[src/rtl/pcm_dac_master.sv]
// Clock master and left-justified serialiser for a stereo 24-bit DAC.
// scki/bck/lrck are registered outputs produced by enables on clk_40MHz; no derived clocks.
module pcm_dac_master #(
    parameter int BCK_HALF_DIV = 4,
    parameter int DATA_WIDTH   = 24,
    parameter int SLOT_BITS    = 32,
    parameter int FIFO_DEPTH   = 4
) (
    input  logic                        clk_40MHz,
    input  logic                        reset,
    input  logic [DATA_WIDTH-1:0]       in_left,
    input  logic [DATA_WIDTH-1:0]       in_right,
    input  logic                        in_valid,
    output logic                        in_ready,
    output logic                        scki,
    output logic                        bck,
    output logic                        lrck,
    output logic                        dout,
    output logic                        frame_start,
    output logic                        underrun,
    output logic [$clog2(FIFO_DEPTH):0] fifo_level
);
    localparam int AW    = $clog2(FIFO_DEPTH);
    localparam int LW    = AW + 1;
    localparam int DIV_W = (BCK_HALF_DIV > 1) ? $clog2(BCK_HALF_DIV) : 1;
    localparam int BIT_W = $clog2(SLOT_BITS);

    localparam logic [DIV_W-1:0] DIV_LAST = DIV_W'(BCK_HALF_DIV - 1);
    localparam logic [BIT_W-1:0] BIT_LAST = BIT_W'(SLOT_BITS - 1);

    logic [DATA_WIDTH-1:0] mem_l [FIFO_DEPTH];
    logic [DATA_WIDTH-1:0] mem_r [FIFO_DEPTH];

    logic [DIV_W-1:0]      div_q, div_d;
    logic [BIT_W-1:0]      bit_q, bit_d;
    logic                  scki_q, bck_q, bck_d, lrck_q, lrck_d, dout_q, dout_d;
    logic                  fs_q, ur_q;
    logic [DATA_WIDTH-1:0] shl_q, shl_d, shr_q, shr_d;
    logic [AW-1:0]         rd_ptr_q, rd_ptr_d, wr_ptr_q, wr_ptr_d;
    logic [LW-1:0]         level_q, level_d;

    logic                  bck_fall, slot_wrap, frame_load, fifo_empty, push, pop;
    logic [DATA_WIDTH-1:0] cur_word, cur_sh;

    assign in_ready    = (level_q < LW'(FIFO_DEPTH));
    assign scki        = scki_q;
    assign bck         = bck_q;
    assign lrck        = lrck_q;
    assign dout        = dout_q;
    assign frame_start = fs_q;
    assign underrun    = ur_q;
    assign fifo_level  = level_q;

    always_comb begin
        bck_fall   = bck_q && (div_q == DIV_LAST);
        slot_wrap  = bck_fall && (bit_q == BIT_LAST);
        frame_load = slot_wrap && lrck_q;
        fifo_empty = (level_q == '0);
        push       = in_valid && in_ready;
        pop        = frame_load && !fifo_empty;

        div_d  = (div_q == DIV_LAST) ? '0 : div_q + 1'b1;
        bck_d  = (div_q == DIV_LAST) ? ~bck_q : bck_q;
        bit_d  = bit_q;
        lrck_d = lrck_q;
        if (bck_fall) begin
            bit_d = slot_wrap ? '0 : bit_q + 1'b1;
        end
        if (slot_wrap) begin
            lrck_d = ~lrck_q;
        end

        // The shadow pair is loaded on the same edge that emits its MSB, so dout reads the _d side.
        shl_d = shl_q;
        shr_d = shr_q;
        if (frame_load) begin
            shl_d = pop ? mem_l[rd_ptr_q] : '0;
            shr_d = pop ? mem_r[rd_ptr_q] : '0;
        end
        cur_word = lrck_d ? shr_d : shl_d;
        cur_sh   = cur_word << bit_d;
        dout_d   = bck_fall ? cur_sh[DATA_WIDTH-1] : dout_q;

        rd_ptr_d = pop  ? rd_ptr_q + 1'b1 : rd_ptr_q;
        wr_ptr_d = push ? wr_ptr_q + 1'b1 : wr_ptr_q;
        case ({push, pop})
            2'b10:   level_d = level_q + 1'b1;
            2'b01:   level_d = level_q - 1'b1;
            default: level_d = level_q;
        endcase
    end

    always_ff @(posedge clk_40MHz or posedge reset) begin
        if (reset) begin
            div_q    <= '0;
            bit_q    <= BIT_LAST;
            scki_q   <= 1'b0;
            bck_q    <= 1'b0;
            lrck_q   <= 1'b1;
            dout_q   <= 1'b0;
            fs_q     <= 1'b0;
            ur_q     <= 1'b0;
            shl_q    <= '0;
            shr_q    <= '0;
            rd_ptr_q <= '0;
            wr_ptr_q <= '0;
            level_q  <= '0;
        end else begin
            div_q    <= div_d;
            bit_q    <= bit_d;
            scki_q   <= ~scki_q;
            bck_q    <= bck_d;
            lrck_q   <= lrck_d;
            dout_q   <= dout_d;
            fs_q     <= frame_load;
            ur_q     <= frame_load && fifo_empty;
            shl_q    <= shl_d;
            shr_q    <= shr_d;
            rd_ptr_q <= rd_ptr_d;
            wr_ptr_q <= wr_ptr_d;
            level_q  <= level_d;
        end
    end

    // Storage needs no reset: occupancy and pointers define what is valid.
    always_ff @(posedge clk_40MHz) begin
        if (push) begin
            mem_l[wr_ptr_q] <= in_left;
            mem_r[wr_ptr_q] <= in_right;
        end
    end

endmodule
[config.mk]
export PLATFORM = asap7
export DESIGN_NAME = pcm_dac_master
export DESIGN_NICKNAME = d
export VERILOG_FILES = /design/src/rtl/pcm_dac_master.sv
export SDC_FILE = /design/constraint.sdc
export NUM_CORES = 1
export LEC_CHECK = 0
export ABC_AREA = 1
export BUFFER_PORTS_ARGS = -buffer_cell BUFx2_ASAP7_75t_R
export CAP_MARGIN = 0
export CORE_MARGIN = 1.5
export CORE_UTILIZATION = 56
export CORNER = BC
export DETAILED_ROUTE_END_ITERATION = 10
export PLACE_DENSITY = 0.79
export SYNTH_ARGS = -nofsm -noshare
export SYNTH_HDL_FRONTEND = slang
export SYNTH_SLANG_ARGS = --single-unit
[constraint.sdc]
# times in ps, capacitances in fF
create_clock -name clk_40MHz -period 260 [get_ports clk_40MHz]
set_clock_uncertainty 5 [all_clocks]
set_input_delay 52 -clock clk_40MHz [delete_from_list [all_inputs] [get_ports clk_40MHz]]
set_output_delay 52 -clock clk_40MHz [all_outputs]
set_load 5 [all_outputs]
==> results by group, run 1 <==
Run status
  – Status: complete, but fails checks
  – Violations in the final reports: negative setup slack

Drt
  – Post-route ant nets: 0
  – Drt first-iter violations: between 200 and 250
  – Wire length per cell: ~2.0 µm
  – Post-detailed-route DRC marker count: 0
  – DR pass1 iterations: 4
  – Via count: roughly 12k
  – Mean number of vias per cell: 7.10
  – Final wirelength: 3390 µm

Timing
  – Setup repair after global routing missed its margin: yes
  – Time the worst path needs with I/O delays and setup: 269 ps
  – Ratio of final minimum period to clock period: 104%
  – Worst slew margin relative to its limit: between 60 and 70%
  – Least setup slack across all paths after layout: -9.33 ps
  – Number of pins exceeding their max-slew limit in the final report: 0
  – Total of endpoints with negative setup slack in the final report: 1
  – Tightest Pin Transition: 107 ps
  – Final Hold Vio Count: 0
  – Fmax achieved: 3.71 GHz

Synth
  – Sequential area share after synthesis: a little under half
  – Leading area contributor after synthesis: DFFHQNx1
  – Simple-gate share of the synthesized area: about 18%
  – Synthesized-area fraction occupied by xor and xnor cells: 0.928%
  – Number of warnings printed during yosys synthesis: 1
  – Register bit total from synthesis: 260
  – Post-synthesis instance total: roughly 1.3k
  – Per-instance average area after synthesis: 0.136 µm²
  – Dominant combinational cell family by area after synthesis: compound AO/OA/AOI/OAI gates
  – Post-synthesis instance area: 173 µm²
  – Post-synthesis cell type count: 32
  – Most frequently used flop master after synthesis: DFFHQNx1
  – Biggest area contributors in the synthesized netlist: DFFHQNx1, DFFASRHQNx1, AO21x1
  – Proportion of netlist area held by the largest area contributor: about a third
  – Post-synthesis async set-or-reset flop share: between 20% and 30%
  – Post-synthesis compound-gate area fraction: ~28%
  – Post-synthesis adder-cell area fraction: 0%

Global routing
  – Gr usage total: under 10%
  – Via count of the first global-routing pass: 10.7k
  – Grt total ovfl: 0
  – Global-route wire length before repair: around 5400 µm
  – Pin count of the biggest net entering global routing: 52

Finish
  – Fillcell total: roughly 1.5k
  – Most common library cell in the layout ignoring fill and taps: AO21x1
  – Area of the multi-input gates: approximately 80 µm²
  – Layout overhead on the synthesized area: 16.0%
  – Most frequent cells in the layout: AO21x1, BUFx2, DFFHQNx1
  – Final design utilization: between 60% and 70%
  – Cell Count, Final, Fillers Out: ~1.7k
  – Area used by sequential logic in the layout: just over 80 µm²
  – Antenna fix cells: 0
  – Number of nets in the layout: 1,582
  – Layout cell share with drive strength beyond 1: between 20% and 30%

Clock network
  – Clock input transition at the sequential cells of the worst setup and hold paths: roughly 14 ps
  – Clk root buf: BUFx4
  – Clock tree from TritonCTS: done
  – Insertion delay to the later sink of the worst-skew pair: 76 ps
  – Inserted Clock Buffers: 29
  – Maximum level of the CTS H-tree: 1
  – Clk sink count: 260
  – Bufs on Longest Clock Path: 3

Setup path
  – Number of buffers and inverters on the critical path: 2
  – Element type at the critical path end: flop
  – Reg-to-Reg Start: bit_q[1]
  – Slowest CP cell: DFFASRHQNx1
  – Register-to-register setup slack: -9 ps
  – Worst r2r path cells: 12
  – Data required time at the worst endpoint: roughly 320 ps
  – Crit. Startpoint: bit_q[1]
  – Worst setup path class: reg -> reg
  – Startpoint types: flop
  – Critical-path maximum fanout: 46
  – Cell-by-cell listing of the critical path: NOR2x1, NAND2x1, NOR2x2, NAND3x2, BUFx10, AOI22x1, INVx1, OAI21x1, AO21x1, OAI21x1, AOI21x1, AOI21x1
  – Slowest stage delay, CP: approximately 45 ps
  – Dominant delay contributor by cell family on the critical path: simple AND/OR/NAND/NOR gates
  – Arrival time of the worst setup path: around 320 ps
  – R2R Path End: dout

Power and ir drop
  – Worst ir drop on vdd: just under 7 mV
  – Total power of the final layout: 5.69 mW
  – Pleak: roughly 120 nW
  – Power per unit of standard cell area: between 20,000 and 30,000 nW/µm²
  – Clock power frac: between 20% and 30%
  – Net Switching: roughly 1.6 mW
  – Switching Fraction: between 20% and 30%
  – Portion of total power attributed to combinational logic: between 30% and 40%
  – Internal portion of total power: slightly above 4 mW
  – Part of the total power dissipated in sequential elements: about half

Floorplanning
  – Core region area: 303 µm²
  – Effective utilization at floorplan: between 50% and 60%
  – Area of the die: 423 µm²
  – Y dimension of the die: approximately 21 µm
  – Die boundary width: just over 20 µm
  – I/O Pins: between 60 and 70
  – Row Count: 64

Place
  – Number of port buffers: 60
  – Routability Congestion: 0.589
  – Placed Cells incl. Taps: 1,494
  – Detailed placement HPWL: around 2200 µm

Min path
  – Type of the most critical hold path: in -> async

Flow run
  – Max cap viols: 0
flip-flops by register name, summed over array words and instances, names as in the netlist:
signal / flops
mem_l: 96
mem_r: 96
shl_q: 24
shr_q: 24
bit_q: 5
fifo_level: 3
div_q: 2
rd_ptr_q: 2
wr_ptr_q: 2
bck: 1
dout: 1
frame_start: 1
lrck: 1
scki: 1
underrun: 1
kinds of logic after synthesis:
| kind of cell | count (synthesis) |
|---|---|
| AOI/OAI and AO/OA | 489 |
| and+or+nand+nor | 339 |
| DFF | 260 |
| buffers and inverters | 174 |
| xor gates and xnor gates | 10 |
| other | 1 |
cell type report:
type	instances	area share (%)
clock inverters	3	0.0945
inverters	81	1.83
clock buffers	49	3.35
repair buffers	253	10.6
multi-input cells	838	40.0
well taps	128	1.86
tie cells	68	1.48
flip-flops and latches	260	40.8
worst reg2reg max path, stage delays in order, from the launching register on:
cell and delay, ps:
DFFASRHQNx1 45, NOR2x1 15, NAND2x1 19, NOR2x2 18
NAND3x2 23, BUFx10 29, AOI22x1 30, INVx1 14
OAI21x1 10, AO21x1 17, OAI21x1 10, AOI21x1 9
AOI21x1 8
per-stage QoR:
stage                     hold slack [ps]  setup TNS, ps  instance area [µm²]  setup WS, ps
after floorplan                      23.7          -6.34                  176         -6.34
after global placement               24.9              0                  183          3.19
after detailed placement             25.0         -0.540                  183        -0.540
after CTS                          0.0371              0                  199         0.152
after global routing                 7.13          -13.9                  200         -13.3
final                                11.2          -9.33                  200         -9.33
synth_stat cells (8+ instances only):
cell type      n
AO22x1        22
DFFHQNx1     192
AOI21x1       43
AND2x2         9
DFFASRHQNx1   68
NOR2x1       132
AOI22x1        8
INVx1         77
NAND2x1      155
OA21x2       103
AND3x1        25
XOR2x2        10
AO21x1       289
OAI21x1       20
BUFx2         86
power groups by stage:
stage,Sequential (mW),Clock [mW],Combinational [mW]
CTS,2.82,1.16,1.71
detailed placement,2.85,0,1.67
floorplan,2.83,0,1.50
finish,2.82,1.15,1.72
global placement,2.85,0,1.66
global route,2.85,1.21,1.80
metal layers:
| layer | GRT usage (%) | up-vias | wire length, µm |
|---|---|---|---|
| M1 | - | 4668 | - |
| M2 | 22.9 | 6517 | 1310 |
| M3 | 19.0 | 664 | 1680 |
| M4 | 1.76 | 73 | 321 |
| M5 | 1.75 | 0 | 76 |
| M6 | 0 | 0 | 0 |
| M7 | 0 | - | 0 |
how the worst max path moves through the flow:
stage               endpoint  slack (ps)  cells after the start
finish                  dout          -9                     12
global route            dout         -13                     13
CTS                     dout         0.2                     13
detailed placement      dout        -0.5                     14
global placement        dout           3                     14
floorplan               dout          -6                     15
timing repair:
item / CTS / global route
hold buffers: 107 / 17
cloned: 1 / 0
resized for setup: 7 / 3
setup buffers: 7 / 2
setup endpoints to repair: 1 / 2
pin swaps: 4 / 2
endpoints found under the hold margin: 209 / 60
Power figures use the tool's default switching activity.
==> run 2, diff against run 1 <==
--- a/config.mk
+++ b/config.mk
@@ -9,10 +9,10 @@
 export BUFFER_PORTS_ARGS = -buffer_cell BUFx2_ASAP7_75t_R
 export CAP_MARGIN = 0
 export CORE_MARGIN = 1.5
-export CORE_UTILIZATION = 56
+export CORE_UTILIZATION = 60
 export CORNER = BC
 export DETAILED_ROUTE_END_ITERATION = 10
-export PLACE_DENSITY = 0.79
+export PLACE_DENSITY = 0.8
 export SYNTH_ARGS = -nofsm -noshare
 export SYNTH_HDL_FRONTEND = slang
 export SYNTH_SLANG_ARGS = --single-unit
==> constraint.sdc (replaced) <==
# times in ps, capacitances in fF
create_clock -name clk_40MHz -period 331 [get_ports clk_40MHz]
set_clock_uncertainty 5 [all_clocks]
set_input_delay 66.2 -clock clk_40MHz [delete_from_list [all_inputs] [get_ports clk_40MHz]]
set_output_delay 66.2 -clock clk_40MHz [all_outputs]
set_load 5 [all_outputs]
==> results by group, run 2 (synthesis gave the netlist of run 1 again) <==
Run status
  – Status: finished, final reports clean

Power and ir drop
  – Power per unit of standard cell area: 23,400 nW/µm²
  – Total power of the final layout: around 4.4 mW
  – Pleak: between 100 and 150 nW
  – Worst ir drop on vdd: 8.34 mV

Drt
  – Post-route ant nets: 0
  – Via count: around 11k
  – Mean number of vias per cell: 7.31
  – Wire length per cell: roughly 2.1 µm
  – DR pass1 iterations: 4
  – Post-detailed-route DRC marker count: 0
  – Drt first-iter violations: ~340
  – Final wirelength: 3150 µm

Setup path
  – Startpoint types: flop
  – Number of buffers and inverters on the critical path: 1
  – Slowest stage delay, CP: approximately 56 ps
  – Critical-path maximum fanout: between 50 and 60
  – Dominant delay contributor by cell family on the critical path: simple AND/OR/NAND/NOR gates
  – Arrival time of the worst setup path: 378 ps
  – Register-to-register setup slack: between 15 and 20 ps
  – Data required time at the worst endpoint: 397 ps
  – Slowest CP cell: DFFASRHQNx1
  – Reg-to-Reg Start: div_q[0]
  – Worst r2r path cells: 13
  – Worst setup path class: reg -> reg
  – Cell-by-cell listing of the critical path: NOR2x2, NAND2x2, NOR2x2, NAND3x2, BUFx3, AND3x1, NOR2x1, OAI21x1, AOI21x1, OAI21x1, AOI21x1, OAI21x1, AOI21x1
  – Element type at the critical path end: flop
  – R2R Path End: dout

Timing
  – WHS: between 4 and 5 ps
  – Final Hold Vio Count: 0
  – Least setup slack across all paths after layout: 18.8 ps
  – Total of endpoints with negative setup slack in the final report: 0
  – Tightest Pin Transition: 179 ps
  – Time the worst path needs with I/O delays and setup: between 300 and 400 ps
  – Ratio of final minimum period to clock period: between 90 and 100%
  – Number of pins exceeding their max-slew limit in the final report: 0
  – Sum of negative setup slack: 0 ps
  – Setup repair after global routing missed its margin: no
  – Worst slew margin relative to its limit: between 40% and 50%
  – Fmax achieved: around 3.2 GHz

Floorplanning
  – Row Count: 62
  – Die boundary width: around 20 µm
  – I/O Pins: 61
  – Core region area: 284 µm²
  – Effective utilization at floorplan: 60.9%
  – Y dimension of the die: around 20 µm
  – Area of the die: 399 µm²

Place
  – Number of port buffers: 60
  – Routability Congestion: between 0.5 and 0.6
  – Placed Cells incl. Taps: roughly 1.5k
  – Detailed placement HPWL: 2050 µm
  – Setup slack at placement: roughly 29 ps
  – Placed standard-cell area: 179 µm²

Flow run
  – Max cap viols: 0

Clock network
  – Clk root buf: BUFx4
  – Bufs on Longest Clock Path: 3
  – Clock input transition at the sequential cells of the worst setup and hold paths: around 12 ps
  – Maximum level of the CTS H-tree: 1
  – Clock tree from TritonCTS: done
  – Clk sink count: 260
  – Insertion delay to the later sink of the worst-skew pair: 75 ps
  – Post-CTS Resized: 0
  – Inserted Clock Buffers: 29

Min path
  – Type of the most critical hold path: in -> reg
  – Hold wc startpoint: in_right[4]
  – Worst hold path cell count: 2
  – Worst hold endpoint: mem_r[1][4]

Finish
  – Design area: around 190 µm²
  – Final design utilization: roughly two thirds
  – Layout overhead on the synthesized area: 8.77%
  – Layout cell share with drive strength beyond 1: 21.6%
  – Largest registers: mem_l: 96 flops, mem_r: 96 flops
  – Fillcell total: 1,461
  – Antenna fix cells: 0
  – Most common library cell in the layout ignoring fill and taps: AO21x1
  – Cell Count, Final, Fillers Out: 1,534
  – Number of nets in the layout: ~1.4k
  – Most frequent cells in the layout: AO21x1, DFFHQNx1, NAND2x1

Global routing
  – Global-route wire length before repair: 5040 µm
  – Gr usage total: under 10%
  – Via count of the first global-routing pass: roughly 10k
  – Pin count of the biggest net entering global routing: ~60
  – Grt total ovfl: 0
==> run 2: how the worst max path moves through the flow <==
| stage | slack [ps] | end | startpoint | depth (start not counted) |
|---|---|---|---|---|
| 6_report | 19 | dout | div_q[0] | 13 |
| 5_1_grt | 9 | dout | div_q[0] | 13 |
| 4_1_cts | 28 | dout | div_q[0] | 12 |
| 3_5_place_dp | 29 | dout | div_q[0] | 12 |
| 3_3_place_gp | 36 | dout | div_q[0] | 12 |
| 2_1_floorplan | 64 | dout | div_q[0] | 15 |
==> run 2: area by class of cell <==
type	count	area, µm²	share of cell area [%]
tie cells	68	2.97	1.58
clock buffers	45	6.30	3.35
clock inverters	5	0.306	0.163
multi-input cells	838	80.1	42.6
flip-flops and latches	260	81.8	43.5
inverters	81	3.66	1.95
well taps	124	3.62	1.92
repair buffers	113	9.21	4.90
==> run 2: metal layers <==
layer | wire (µm) | global-route usage, % | vias to the layer above
M7 | 0 | 0 | -
M6 | 0 | 0 | 0
M5 | 94 | 2.09 | 0
M4 | 266 | 1.74 | 87
M3 | 1500 | 18.4 | 600
M2 | 1290 | 23.2 | 6148
M1 | - | - | 4386
==> run 2: worst register-to-register path: cells and delay by family, from the launching register on <==
family                 cells  stage delay, ps
buffers and inverters      1              43
and+or+nand+nor            6             141
DFF                        1              56
AOI/OAI and AO/OA          6              64
==> run 2: repair_timing <==
action / 4_1_cts / 5_1_grt
setup buffers: 0 / 0
endpoints found under the hold margin: 0 / 64
hold buffers: 0 / 26
==> run 2: report_power, final <==
group	switching (mW)	internal (mW)
clock	0.406	0.469
combinational	0.509	0.794
sequential	0.319	1.89
